**src/rtl/ad7616_conv_sequencer_if.sv**
```systemverilog
// rtl/ad7616_conv_sequencer_if.sv - AD7616 parallel bus signal bundle (CNVST/BUSY/CS/RD/WR/DB)
interface ad7616_conv_sequencer_if;
    logic        cnvst;
    logic        cs_n;
    logic        rd_n;
    logic        wr_n;
    logic [15:0] db_i;
    logic [15:0] db_o;
    logic        db_t;
    logic        busy;

    modport master (
        output cnvst, cs_n, rd_n, wr_n, db_o, db_t,
        input  db_i, busy
    );

    modport slave (
        input  cnvst, cs_n, rd_n, wr_n, db_o, db_t,
        output db_i, busy
    );
endinterface

```
**src/rtl/ad7616_conv_sequencer.sv**
```systemverilog
// rtl/ad7616_conv_sequencer.sv - AD7616 conversion/readout sequencer with register access arbitration; optional AD7616_SEQ_BUSY_TIMEOUT_EN
module ad7616_conv_sequencer #(
    parameter int CNVST_WIDTH  = 2,
    parameter int STROBE_LOW   = 3,
    parameter int STROBE_HIGH  = 2,
    parameter int BUSY_TIMEOUT = 1024
) (
    input  logic                           clk,
    input  logic                           rst,
    input  logic                           cnvst_en,
    input  logic [31:0]                    conv_rate,
    input  logic [4:0]                     burst_length,
    ad7616_conv_sequencer_if.master        bus,
    output logic [15:0]                    adc_data,
    output logic                           adc_valid,
    output logic                           adc_sync,
    input  logic                           reg_req,
    input  logic                           reg_wr,
    input  logic [15:0]                    reg_wdata,
    output logic [15:0]                    reg_rdata,
    output logic                           reg_ack,
    output logic                           conv_overrun,
    output logic                           busy_timeout
);

    // One phase counter serves every timed state, so size it for the longest one.
    localparam int MAX_AB  = (CNVST_WIDTH > STROBE_LOW) ? CNVST_WIDTH : STROBE_LOW;
    localparam int MAX_CD  = (STROBE_HIGH > BUSY_TIMEOUT) ? STROBE_HIGH : BUSY_TIMEOUT;
    localparam int MAX_CNT = (MAX_AB > MAX_CD) ? MAX_AB : MAX_CD;
    localparam int CNT_W   = $clog2(MAX_CNT + 1);

    typedef enum logic [2:0] {
        IDLE, CNV, WAIT_BH, WAIT_BL, RD_LOW, RD_HIGH, REG_LOW, REG_HIGH
    } state_t;

    state_t             state;
    logic [CNT_W-1:0]   phase;
    logic [4:0]         idx;
    logic [4:0]         burst_len_q;
    logic               reg_wr_q;
    logic [31:0]        rate_cnt;
    logic               conv_pending;
    logic               in_conv;
    logic               take_conv;

    assign in_conv   = (state != IDLE) && (state != REG_LOW) && (state != REG_HIGH);
    assign take_conv = (state == IDLE) && conv_pending;

`ifndef AD7616_SEQ_BUSY_TIMEOUT_EN
    assign busy_timeout = 1'b0;
`endif

    // Conversion period timer; a wrap either queues one conversion or flags an overrun
    always_ff @(posedge clk or posedge rst) begin
        if (rst) begin
            rate_cnt     <= '0;
            conv_pending <= 1'b0;
            conv_overrun <= 1'b0;
        end else begin
            conv_overrun <= 1'b0;
            if (!cnvst_en || conv_rate < 32'd2) begin
                rate_cnt     <= '0;
                conv_pending <= 1'b0;
            end else begin
                if (take_conv)
                    conv_pending <= 1'b0;
                // >= so that lowering conv_rate mid-period still wraps
                if (rate_cnt >= conv_rate - 32'd1) begin
                    rate_cnt <= '0;
                    if (conv_pending || in_conv)
                        conv_overrun <= 1'b1;
                    else
                        conv_pending <= 1'b1;
                end else begin
                    rate_cnt <= rate_cnt + 32'd1;
                end
            end
        end
    end

    // Bus sequencer: conversion bursts and single register accesses share the DB bus
    always_ff @(posedge clk or posedge rst) begin
        if (rst) begin
            state       <= IDLE;
            phase       <= '0;
            idx         <= '0;
            burst_len_q <= '0;
            reg_wr_q    <= 1'b0;
            bus.cnvst   <= 1'b0;
            bus.cs_n    <= 1'b1;
            bus.rd_n    <= 1'b1;
            bus.wr_n    <= 1'b1;
            bus.db_o    <= '0;
            bus.db_t    <= 1'b1;
            adc_data    <= '0;
            adc_valid   <= 1'b0;
            adc_sync    <= 1'b0;
            reg_rdata   <= '0;
            reg_ack     <= 1'b0;
`ifdef AD7616_SEQ_BUSY_TIMEOUT_EN
            busy_timeout <= 1'b0;
`endif
        end else begin
            adc_valid <= 1'b0;
            adc_sync  <= 1'b0;
            reg_ack   <= 1'b0;
`ifdef AD7616_SEQ_BUSY_TIMEOUT_EN
            busy_timeout <= 1'b0;
`endif
            case (state)
                IDLE: begin
                    phase <= '0;
                    if (conv_pending) begin
                        state       <= CNV;
                        bus.cnvst   <= 1'b1;
                        burst_len_q <= burst_length;
                    end else if (reg_req) begin
                        state    <= REG_LOW;
                        reg_wr_q <= reg_wr;
                        bus.cs_n <= 1'b0;
                        if (reg_wr) begin
                            bus.wr_n <= 1'b0;
                            bus.db_t <= 1'b0;
                            bus.db_o <= reg_wdata;
                        end else begin
                            bus.rd_n <= 1'b0;
                        end
                    end
                end
                CNV: begin
                    if (phase == CNT_W'(CNVST_WIDTH - 1)) begin
                        bus.cnvst <= 1'b0;
                        state     <= WAIT_BH;
                        phase     <= '0;
                    end else begin
                        phase <= phase + CNT_W'(1);
                    end
                end
                WAIT_BH: begin
                    if (bus.busy) begin
                        state <= WAIT_BL;
                        phase <= '0;
                    end
`ifdef AD7616_SEQ_BUSY_TIMEOUT_EN
                    else if (phase == CNT_W'(BUSY_TIMEOUT - 1)) begin
                        busy_timeout <= 1'b1;
                        bus.cs_n     <= 1'b1;
                        state        <= IDLE;
                    end else begin
                        phase <= phase + CNT_W'(1);
                    end
`endif
                end
                WAIT_BL: begin
                    if (!bus.busy) begin
                        bus.cs_n <= 1'b0;
                        bus.rd_n <= 1'b0;
                        idx      <= '0;
                        phase    <= '0;
                        state    <= RD_LOW;
                    end
`ifdef AD7616_SEQ_BUSY_TIMEOUT_EN
                    else if (phase == CNT_W'(BUSY_TIMEOUT - 1)) begin
                        busy_timeout <= 1'b1;
                        bus.cs_n     <= 1'b1;
                        state        <= IDLE;
                    end else begin
                        phase <= phase + CNT_W'(1);
                    end
`endif
                end
                RD_LOW: begin
                    if (phase == CNT_W'(STROBE_LOW - 1)) begin
                        adc_data  <= bus.db_i;
                        adc_valid <= 1'b1;
                        adc_sync  <= (idx == 5'd0);
                        bus.rd_n  <= 1'b1;
                        phase     <= '0;
                        state     <= RD_HIGH;
                    end else begin
                        phase <= phase + CNT_W'(1);
                    end
                end
                RD_HIGH: begin
                    if (phase == CNT_W'(STROBE_HIGH - 1)) begin
                        phase <= '0;
                        if (idx == burst_len_q) begin
                            bus.cs_n <= 1'b1;
                            state    <= IDLE;
                        end else begin
                            idx      <= idx + 5'd1;
                            bus.rd_n <= 1'b0;
                            state    <= RD_LOW;
                        end
                    end else begin
                        phase <= phase + CNT_W'(1);
                    end
                end
                REG_LOW: begin
                    if (phase == CNT_W'(STROBE_LOW - 1)) begin
                        if (!reg_wr_q)
                            reg_rdata <= bus.db_i;
                        bus.rd_n <= 1'b1;
                        bus.wr_n <= 1'b1;
                        bus.cs_n <= 1'b1;
                        bus.db_t <= 1'b1;
                        reg_ack  <= 1'b1;
                        phase    <= '0;
                        state    <= REG_HIGH;
                    end else begin
                        phase <= phase + CNT_W'(1);
                    end
                end
                REG_HIGH: begin
                    if (phase == CNT_W'(STROBE_HIGH - 1)) begin
                        phase <= '0;
                        state <= IDLE;
                    end else begin
                        phase <= phase + CNT_W'(1);
                    end
                end
                default: state <= IDLE;
            endcase
        end
    end

endmodule
```
**src/flat_wrapper.sv**
```systemverilog
// flat-port wrapper written by rule: the top's interface ports become plain ports
module ad7616_conv_sequencer_flat 
#(
    parameter int CNVST_WIDTH  = 2,
    parameter int STROBE_LOW   = 3,
    parameter int STROBE_HIGH  = 2,
    parameter int BUSY_TIMEOUT = 1024
)
  (clk, rst, cnvst_en, conv_rate, burst_length, adc_data, adc_valid, adc_sync, reg_req, reg_wr, reg_wdata, reg_rdata, reg_ack, conv_overrun, busy_timeout, bus_cnvst, bus_cs_n, bus_rd_n, bus_wr_n, bus_db_o, bus_db_t, bus_db_i, bus_busy);
  ad7616_conv_sequencer_if bus_i ();
  input  logic clk;
  input  logic rst;
  input  logic cnvst_en;
  input  logic [31:0] conv_rate;
  input  logic [4:0] burst_length;
  output logic [15:0] adc_data;
  output logic adc_valid;
  output logic adc_sync;
  input  logic reg_req;
  input  logic reg_wr;
  input  logic [15:0] reg_wdata;
  output logic [15:0] reg_rdata;
  output logic reg_ack;
  output logic conv_overrun;
  output logic busy_timeout;
  output wire logic [$bits(bus_i.cnvst)-1:0] bus_cnvst;
  output wire logic [$bits(bus_i.cs_n)-1:0] bus_cs_n;
  output wire logic [$bits(bus_i.rd_n)-1:0] bus_rd_n;
  output wire logic [$bits(bus_i.wr_n)-1:0] bus_wr_n;
  output wire logic [$bits(bus_i.db_o)-1:0] bus_db_o;
  output wire logic [$bits(bus_i.db_t)-1:0] bus_db_t;
  input wire logic [$bits(bus_i.db_i)-1:0] bus_db_i;
  input wire logic [$bits(bus_i.busy)-1:0] bus_busy;
  assign bus_cnvst = bus_i.cnvst;
  assign bus_cs_n = bus_i.cs_n;
  assign bus_rd_n = bus_i.rd_n;
  assign bus_wr_n = bus_i.wr_n;
  assign bus_db_o = bus_i.db_o;
  assign bus_db_t = bus_i.db_t;
  assign bus_i.db_i = bus_db_i;
  assign bus_i.busy = bus_busy;
  ad7616_conv_sequencer #(.CNVST_WIDTH(CNVST_WIDTH), .STROBE_LOW(STROBE_LOW), .STROBE_HIGH(STROBE_HIGH), .BUSY_TIMEOUT(BUSY_TIMEOUT)) u_core (.clk(clk), .rst(rst), .cnvst_en(cnvst_en), .conv_rate(conv_rate), .burst_length(burst_length), .bus(bus_i), .adc_data(adc_data), .adc_valid(adc_valid), .adc_sync(adc_sync), .reg_req(reg_req), .reg_wr(reg_wr), .reg_wdata(reg_wdata), .reg_rdata(reg_rdata), .reg_ack(reg_ack), .conv_overrun(conv_overrun), .busy_timeout(busy_timeout));
endmodule
```
**config.mk**
```make
export PLATFORM = ihp-sg13g2
export DESIGN_NAME = ad7616_conv_sequencer_flat
export DESIGN_NICKNAME = d
export VERILOG_FILES = /design/src/rtl/ad7616_conv_sequencer_if.sv /design/src/rtl/ad7616_conv_sequencer.sv /design/src/flat_wrapper.sv
export SDC_FILE = /design/constraint.sdc
export NUM_CORES = 1
export LEC_CHECK = 0
export ABC_CLOCK_PERIOD_IN_PS = 2500
export BUFFER_PORTS_ARGS = -buffer_cell sg13g2_buf_2
export CORE_AREA = 20 20 203 206
export CTS_CLUSTER_SIZE = 7
export DETAILED_ROUTE_END_ITERATION = 16
export DIE_AREA = 0 0 223 226
export SKIP_LAST_GASP = 1
export SYNTH_ARGS = -nofsm -noshare
export SYNTH_HDL_FRONTEND = slang
export SYNTH_SLANG_ARGS = --single-unit
```
**constraint.sdc**
```tcl
create_clock -name clk -period 2.5 [get_ports clk]
set_input_delay 0 -clock clk [delete_from_list [all_inputs] [get_ports clk]]
set_output_delay 0 -clock clk [all_outputs]
set_load 0.01 [all_outputs]
```
==> flow_metrics.tcl, run 1 <==
set metrics [dict create \
    grt_pass1_vias 6240 \
    grt_pass1_wl_mm 41.1 \
    diodes 0 \
    min_path_cells 5 \
    sw_frac_of_total 0.214 \
    dp_cells 885 \
    fanout_violations 1 \
    rrSetupSlack_ns 0.20 \
    synthDistinctLibCells 35 \
    switching_power_mw 1.56 \
    io_buffers 131 \
    cp_slowest_cell "nand4_1" \
    row_count 48 \
    nFillCells 1899 \
    wl_metal3_mm 11.9 \
    max_freq_mhz 434 \
    startpoint_type "flip-flop" \
    pin_count 133 \
    synthTopCellsByArea "dfrbpq_1, mux2_1, o21ai_1, xnor2_1, nand2_1" \
    cp-end-kind "flip-flop" \
    worstSkewPairLatency_ns 0.36 \
    power_frac_clock 0.365 \
    regToRegEndpoint "u_core.rate_cnt[28]" \
    syn-num-nets 832 \
    r2r-start "u_core.rate_cnt[0]" \
    first_pass_iters 4 \
    hold_path_end "u_core.conv_pending" \
    rsz0062_at_grt "no" \
    num-nets-final 1054 \
    overflow 0 \
    crit_path_max_fanout 6 \
    post_cts_resized 0 \
    initial_core_util 0.377 \
    fin_area_mm2 0.0157 \
    cts_root_buf "buf_8" \
    core_area_mm2 0.0331 \
    via_per_inst 6.03 \
    grt_start_max_net_pins 17 \
    p_per_area_mw_per_mm2 462 \
    path_delay_family "simple AND/OR/NAND/NOR gates" \
    metal4_length_um 348 \
    htree_levels 5 \
    cts_tree "done" \
    crit_chain "nand4_1 -> nor2_1 -> and4_1 -> and4_1 -> nand3_1 -> nor3_1 -> nand2_1 -> nor2_1 -> nand3_1 -> xor2_1 -> nor2_2" \
    antenna_found_initial 0 \
    skew_ns 0.00548 \
    drc 0 \
    ys_warn_count 1 \
    violations "fanout limit" \
    yosys-top-cells-count "dfrbpq_1, o21ai_1, nand2_1" \
    ir_drop_mv 7.32 \
    clkSinkCount 114 \
    taps 0 \
    cp.arrival_ns 2.54 \
    outcome "finished, violations left" \
    ys_ff_latch 114 \
    fin_crit_ns 2.30 \
    netlist_area_mm2 0.0125 \
    p_int_mw 5.70 \
    cap_violations 0 \
    tightest_slew_ns 0.357 \
    worstPathRequired_ns 2.74 \
    synth_top_area_cell "dfrbpq_1" \
    postPlaceCellArea_mm2 0.0134 \
    grt.total_usage 0.0694 \
    relSlewSlack 0.858 \
    synth_cells 757 \
    min_from "conv_rate[24]" \
    setup-violations-final 0 \
    criticalPathCategory "reg -> reg" \
    clk_pin_slew_ns 0.02 \
    synth_top_area_frac 0.448 \
    cts_max_path_buffers 3 \
    slowest_delay_ns 0.25 \
    syn_to_final_growth_pct 26.0 \
    globalplace.congestion 0.514 \
    die_h_um 226 \
    stdcell_count 991 \
    die_x_um 223 \
    vias 5973 \
    drtAntennaViolNets 0 \
    synth_most_common_cell "dfrbpq_1" \
    hp-class "in -> reg" \
    yosysSeqAreaShare 0.448 \
    cts_made_buffers 49 \
    ys_dominant_reg_cell "dfrbpq_1" \
    p_comb_frac 0.169 \
    drtIter0Drc 278 \
    final.setup.tns_ns 0 \
    worstRegToRegCells 11 \
    cts_setup_buffers 0 \
    hold_violations 0 \
    power_frac_seq 0.466 \
    p_total_mw 7.26 \
    routed_wl_mm 26.4 \
    die-area_mm2 0.0504 \
    crit_buf_inv 0 \
    p_leak_nw 1200 \
    period_share 0.921 \
    dp_hpwl_mm 19.7 \
    drive_above_1_share 0.221 \
    drt-metal2-wl_mm 14.2 \
    slew_viol_final 0 \
    syn_avg_cell_area_um2 16.5 \
    wl_per_cell_um 26.7 \
]
-- worst max-delay path by stage --
stage / start / endpoint / slack [ns] / depth (start not counted)
after floorplan: rst / u_core.adc_data[0] / 0.34 / 1
after global placement: conv_rate[16] / u_core.rate_cnt[21] / 0.09 / 14
after detailed placement: conv_rate[16] / u_core.rate_cnt[5] / -0.0008 / 14
after CTS: u_core.rate_cnt[0] / u_core.rate_cnt[28] / 0.22 / 11
after global routing: u_core.rate_cnt[0] / u_core.rate_cnt[28] / 0.002 / 11
final: u_core.rate_cnt[0] / u_core.rate_cnt[28] / 0.20 / 11
-- sequential cells by signal, summed over array words and instances, names as in the netlist, 3 cells and up --
register and flops:
u_core.adc_data 16, u_core.burst_len_q 5, u_core.bus.db_o 16, u_core.idx 5
u_core.phase 11, u_core.rate_cnt 32, u_core.reg_rdata 16, u_core.state 3
-- cell usage in the layout (no fill, tap or decap), drive strengths merged, types with 18 or more instances in the layout --
cell type,Yosys,layout
buf,56,233
dfrbpq,114,114
nor2,83,83
o21ai,67,67
nand2,62,62
mux2,58,58
inv,31,45
dlygate4sd3,0,43
xnor2,38,38
nand3,33,33
a21oi,30,30
xor2,21,21
nor4,18,18
-- per-layer routing --
metal,track usage,part of all wire,up-vias
Metal1,-,-,3157
Metal2,0.170,0.54,2749
Metal3,0.113,0.45,67
Metal4,0,0.013,0
Metal5,0,0,-
-- cell type report --
class                      instances  area, µm²  share of cell area
clock inverter                    14       76.2             0.00485
tie                                1       7.26            0.000462
clock buffer                      49       1500              0.0957
inverter                          31        169              0.0107
multi-input combinational        555       6090               0.388
sequential                       114       5580               0.355
timing repair buffer             227       2280               0.145
-- power by group through the flow --
stage               Combinational (mW)  Clock [mW]  Sequential (mW)
floorplan                        0.664           0             3.41
global placement                  1.16           0             3.38
detailed placement                1.17           0             3.39
CTS                               1.22        2.67             3.38
global route                      1.34        2.79             3.43
finish                            1.23        2.65             3.38
-- worst min-delay path, stage by stage --
cell and delay, ns:
buf_2 0.09, nor4_1 0.06, nand4_1 0.07, nand2_1 0.10
a21oi_1 0.05
-- cell families (layout without fill, tap and decap cells) --
logic type	after synthesis	count (layout)	synth area share
AO/OA/AOI/OAI	124	124	0.0983
XOR/XNOR	59	59	0.0687
AND/OR/NAND/NOR	314	314	0.237
multiplexers	58	58	0.0844
buffers and inverters	87	321	0.0627
other	1	1	0.000582
flip-flops	114	114	0.448
-- what timing repair did --
action                     4_1_cts  5_1_grt
hold buffers                    43        0
setup endpoints to repair        0        1
hold endpoints to repair        60        0
-- per-stage QoR --
step / hold slack [ns] / util / setup slack, ns
floorplan: 0.103 / - / 0.337
global placement: 0.193 / 0.406 / 0.0897
detailed placement: 0.186 / 0.406 / -0.000832
CTS: 0.0801 / 0.475 / 0.217
global route: 0.113 / 0.475 / 0.00188
finish: 0.0754 / 0.475 / 0.196
(Power assumes the default switching activity.)
==> run 2: changes to the inputs <==
--- a/config.mk
+++ b/config.mk
@@ -5,9 +5,10 @@
 export SDC_FILE = /design/constraint.sdc
 export NUM_CORES = 1
 export LEC_CHECK = 0
-export ABC_CLOCK_PERIOD_IN_PS = 2500
+export ABC_CLOCK_PERIOD_IN_PS = 2570
 export BUFFER_PORTS_ARGS = -buffer_cell sg13g2_buf_2
 export CORE_AREA = 20 20 203 206
+export CTS_CLUSTER_DIAMETER = 60
 export CTS_CLUSTER_SIZE = 7
 export DETAILED_ROUTE_END_ITERATION = 16
 export DIE_AREA = 0 0 223 226
==> constraint.sdc (replaced) <==
create_clock -name clk -period 2.57 [get_ports clk]
set_input_delay 0 -clock clk [delete_from_list [all_inputs] [get_ports clk]]
set_output_delay 0 -clock clk [all_outputs]
set_load 0.01 [all_outputs]
==> run 2 against run 1 <==
Against the previous run: the flow still finishes with violations (fanout limit); critical path type unchanged; cell area is 0.28% lower; global-route usage increased by 0.21 points; clock skew grew 0.00070 ns; clock-buffer cell count is the same; total power decreased by 2.7%; sequential cell count did not move; final cell count down 0.50%; via count decreased by 0.10%; critical endpoint unchanged; fmax shrank 0.97%; die area stayed put; sequential power decreased by 3%; first-iteration DRC count up 4.0%.
==> flow_metrics.tcl, run 2 (synthesis results as in run 1) <==
set metrics [dict create \
    tightest_slew_ns 0.399 \
    slowest_delay_ns 0.26 \
    grt_start_max_net_pins 17 \
    taps 0 \
    row_count 48 \
    via_per_inst 6.05 \
    wl_per_cell_um 27.2 \
    globalplace.congestion 0.509 \
    clk_pin_slew_ns 0.02 \
    outcome "finished, violations left" \
    period_share 0.905 \
    syn_to_final_growth_pct 25.7 \
    rrSetupSlack_ns 0.24 \
    cts_root_buf "buf_8" \
    max_freq_mhz 430 \
    drtAntennaViolNets 0 \
    crit_path_max_fanout 6 \
    top_register "u_core.rate_cnt" \
    num-nets-final 1049 \
    path_delay_family "simple AND/OR/NAND/NOR gates" \
    final.setup.tns_ns 0 \
    vias 5967 \
    drt-metal2-wl_mm 14.7 \
    drive_above_1_share 0.222 \
    cts_made_buffers 49 \
    fanout_violations 1 \
    io_buffers 131 \
    routed_wl_mm 26.8 \
    relSlewSlack 0.841 \
    cp_slowest_cell "and4_1" \
    slew_viol_final 0 \
    die_x_um 223 \
    wl_metal3_mm 11.8 \
    cap_violations 0 \
    hold_violations 0 \
    rsz0062_at_grt "no" \
    multiInputGateArea_mm2 0.00609 \
    cts_tree "done" \
    diodes 0 \
    pin_count 133 \
    grt_pass1_wl_mm 41.9 \
    p_leak_nw 1200 \
    worstPathRequired_ns 2.82 \
    worstSkewPairLatency_ns 0.37 \
    worstRegToRegCells 11 \
    criticalPathCategory "reg -> reg" \
    antenna_found_initial 0 \
    die-area_mm2 0.0504 \
    skew_ns 0.00618 \
    cp.arrival_ns 2.57 \
    largest_register_ffs 32 \
    die_h_um 226 \
    p_per_area_mw_per_mm2 451 \
    setup-violations-final 0 \
    first_pass_iters 4 \
    drtIter0Drc 289 \
    cp_num_cells 11 \
    metal4_length_um 257 \
    core_area_mm2 0.0331 \
    min_path_cells 5 \
    fin_crit_ns 2.33 \
    regArea_mm2 0.00558 \
    cp-end-kind "flip-flop" \
    dp_hpwl_mm 20.1 \
    grt.total_usage 0.0714 \
    clkSinkCount 114 \
    p_total_mw 7.07 \
    crit_chain "nand4_1 -> nor2_1 -> and4_1 -> and4_1 -> nand3_1 -> nor3_1 -> nand2_1 -> nor2_1 -> nand3_1 -> xor2_1 -> nor2_2" \
    overflow 0 \
    htree_levels 5 \
    final_common_cell "buf_2" \
    initial_core_util 0.377 \
    crit_buf_inv 0 \
    cts_max_path_buffers 3 \
    grt_pass1_vias 6329 \
    drc 0 \
    startpoint_type "flip-flop" \
    hp-class "in -> reg" \
    nFillCells 1892 \
    layout_common_cells "buf_2, dfrbpq_1, o21ai_1, nand2_1, mux2_1" \
    violations "fanout limit" \
    ir_drop_mv 6.74 \
]
==> run 2: changes by cell type in the layout (fill, tap and decap cells not counted), sizes merged <==
cell         previous run  this run
buf                   233       230
dlygate4sd3            43        41
==> run 2: tightest hold or removal path: cells and delay by family <==
kind | cells | cell delay (ns)
buffers and inverters | 1 | 0.07
AND/OR/NAND/NOR | 1 | 0.05
AO/OA/AOI/OAI | 3 | 0.23
==> run 2: area by class of cell <==
type,instances,area share
clock inverter,14,0.00486
timing repair buffer,222,0.143
clock buffer,49,0.0960
sequential,114,0.356
inverter,31,0.0108
multi-input combinational,555,0.389
tie,1,0.000463
==> run 2: metrics by stage <==
step | cell area, µm² | hold slack (ns) | std cells | setup WS (ns) | utilization
after CTS | 15700 | 0.00148 | 986 | 0.249 | 0.474
final | 15700 | 0.0203 | 986 | 0.244 | 0.474
after global routing | 15700 | 0.0423 | 986 | 0.0303 | 0.474
after global placement | 13400 | 0.187 | 882 | 0.150 | 0.406
after detailed placement | 13400 | 0.181 | 882 | 0.0917 | 0.406
after floorplan | 12500 | 0.103 | 757 | 0.407 | -
==> run 2: layer usage <==
metal   share of wire  GRT usage
Metal5              0          0
Metal3           0.44      0.114
Metal4         0.0096          0
Metal2           0.55      0.178
==> run 2: worst paths after layout <==
path	start	endpoint
setup / recovery	u_core.rate_cnt[0]	u_core.rate_cnt[28]
hold / removal	bus_busy	u_core.bus.cs_n
setup reg to reg	u_core.rate_cnt[0]	u_core.rate_cnt[28]
hold reg to reg	u_core.bus.rd_n	u_core.bus.rd_n
max in group asynchronous	rst	u_core.bus.db_o[3]
min in group asynchronous	rst	u_core.rate_cnt[16]
==> run 2: what timing repair did <==
| action | CTS | global route |
|---|---|---|
| resized for setup | 0 | 0 |
| hold buffers | 41 | 0 |
| setup buffers | 0 | 0 |
| hold endpoints to repair | 58 | 0 |
==> run 2: power by group <==
group	switching [mW]	total (mW)	internal (mW)
clock	0.723	2.58	1.86
sequential	0.210	3.29	3.08
combinational	0.585	1.19	0.607
total	1.52	7.07	5.55
==> run 3: changes to the inputs <==
--- a/config.mk
+++ b/config.mk
@@ -6,7 +6,7 @@
 export NUM_CORES = 1
 export LEC_CHECK = 0
 export ABC_CLOCK_PERIOD_IN_PS = 2570
-export BUFFER_PORTS_ARGS = -buffer_cell sg13g2_buf_2
+export BUFFER_PORTS_ARGS = -buffer_cell sg13g2_buf_1
 export CORE_AREA = 20 20 203 206
 export CTS_CLUSTER_DIAMETER = 60
 export CTS_CLUSTER_SIZE = 7
==> run 3 against run 2 <==
Against the previous run: the flow still finishes with violations (fanout limit); combinational power decreased by 8%; non-clock buffer count increased by 2; sequential cell count unchanged; critical endpoint unchanged.
==> flow_metrics.tcl, run 3 (synthesis results as in run 1) <==
set metrics [dict create \
    die_x_um 223 \
    postPlaceCellArea_mm2 0.0132 \
    final.setup.tns_ns 0 \
    fin_area_mm2 0.0154 \
    period_share 0.879 \
    largest_register_ffs 32 \
    row_count 48 \
    drtAntennaViolNets 0 \
    num-nets-final 1051 \
    cts_made_buffers 49 \
    cp_slowest_cell "dfrbpq_1" \
    taps 0 \
    p_per_area_mw_per_mm2 452 \
    cts_root_buf "buf_8" \
    clk_pin_slew_ns 0.03 \
    cp.arrival_ns 2.50 \
    crit_chain "nand4_1 -> nor2_1 -> and4_1 -> and4_1 -> nand3_1 -> nor3_1 -> nand2_1 -> nor2_1 -> nand3_1 -> xor2_1 -> nor2_2" \
    wl_per_cell_um 26.7 \
    violations "fanout limit" \
    crit_path_max_fanout 6 \
    syn_to_final_growth_pct 23.7 \
    rsz0062_at_grt "no" \
    die-area_mm2 0.0504 \
    grt_pass1_wl_mm 41.4 \
    htree_levels 5 \
    first_pass_iters 4 \
    top_register "u_core.rate_cnt" \
    routed_wl_mm 26.4 \
    hp-class "in -> async" \
    initial_core_util 0.377 \
    globalplace.congestion 0.514 \
    cts_max_path_buffers 3 \
    cap_violations 0 \
    relSlewSlack 0.831 \
    drc 0 \
    pin_count 133 \
    ir_drop_mv 6.20 \
    via_per_inst 6.06 \
    fanout_violations 1 \
    dp_hpwl_mm 19.9 \
    die_h_um 226 \
    crit_buf_inv 0 \
    p_leak_nw 1210 \
    regToRegEndpoint "u_core.rate_cnt[28]" \
    layout_common_cells "buf_1, dfrbpq_1, o21ai_1, nand2_1, mux2_1" \
    final_common_cell "buf_1" \
    worstSkewPairLatency_ns 0.36 \
    grt.total_usage 0.0697 \
    clkSinkCount 114 \
    io_buffers 131 \
    tightest_slew_ns 0.423 \
    grt_start_max_net_pins 17 \
    r2r-start "u_core.rate_cnt[0]" \
    path_delay_family "simple AND/OR/NAND/NOR gates" \
    grt_pass1_vias 6282 \
    core_area_mm2 0.0331 \
    antenna_found_initial 0 \
    drive_above_1_share 0.0881 \
    diodes 0 \
    worstRegToRegCells 11 \
    overflow 0 \
    worstPathRequired_ns 2.81 \
    slowest_delay_ns 0.25 \
    setup-violations-final 0 \
    cts_tree "done" \
    hold_violations 0 \
    drtIter0Drc 252 \
    cp-end-kind "flip-flop" \
    vias 5987 \
    criticalPathCategory "reg -> reg" \
    skew_ns 0.00816 \
    startpoint_type "flip-flop" \
    nFillCells 1908 \
    fin_crit_ns 2.26 \
    outcome "finished, violations left" \
    rrSetupSlack_ns 0.31 \
    max_freq_mhz 443 \
    slew_viol_final 0 \
]
==> run 3: changes by cell type in the layout (fill, tap and decap cells not counted), sizes merged <==
cell and delta:
buf +4, dlygate4sd3 -2
==> run 3: worst register-to-register path: stages (launching register included) <==
cell and delay (ns):
dfrbpq_1 0.25, nand4_1 0.23, nor2_1 0.18, and4_1 0.25
and4_1 0.21, nand3_1 0.19, nor3_1 0.22, nand2_1 0.16
nor2_1 0.16, nand3_1 0.12, xor2_1 0.12, nor2_2 0.05
==> run 3: area by class of cell <==
class / count / area, µm² / share of cell area
Timing Repair Buffer: 224 / 1980 / 0.129
Inverter: 31 / 169 / 0.0109
Sequential cell: 114 / 5580 / 0.362
Multi-Input combinational cell: 555 / 6090 / 0.395
Clock buffer: 49 / 1500 / 0.0976
Clock inverter: 14 / 76.2 / 0.00494
Tie cell: 1 / 7.26 / 0.000471
==> run 3: how the worst max path moves through the flow <==
stage	from	to	depth (start not counted)	slack (ns)
3_5_place_dp	conv_rate[7]	u_core.rate_cnt[19]	14	0.02
4_1_cts	u_core.rate_cnt[0]	u_core.rate_cnt[30]	11	0.31
6_report	u_core.rate_cnt[0]	u_core.rate_cnt[28]	11	0.31
2_1_floorplan	rst	u_core.adc_data[0]	1	0.41
5_1_grt	u_core.rate_cnt[0]	u_core.rate_cnt[28]	11	0.13
3_3_place_gp	conv_rate[16]	u_core.rate_cnt[19]	13	0.11
==> run 3: where the power goes <==
group          internal, mW  switching [mW]
Clock                  1.86           0.722
Combinational         0.518           0.583
Sequential             3.08           0.203
Total                  5.46            1.51
==> run 3: timing repair <==
action	CTS	global route
endpoints found under the hold margin	56	0
resized for setup	0	0
hold buffers	39	0
setup buffers	0	0
==> run 3: metal layers <==
metal	vias up	track usage	share of wire	wire (µm)
Metal1	3152	-	-	-
Metal2	2773	0.169	0.54	14200
Metal3	60	0.115	0.45	11900
Metal4	2	0	0.0085	224
Metal5	-	0	0.00015	4
==> run 3: through the flow <==
stage          hold slack [ns]  power, mW  setup WS, ns  utilization  instances
4_1_cts                 0.0171       7.00         0.310        0.466        988
3_3_place_gp             0.191       4.34         0.110        0.399        886
3_5_place_dp             0.192       4.35        0.0168        0.399        886
2_1_floorplan            0.103       3.96         0.407            -        757
6_report                0.0167       6.97         0.310        0.466        988
5_1_grt                 0.0103       7.26         0.130        0.466        988
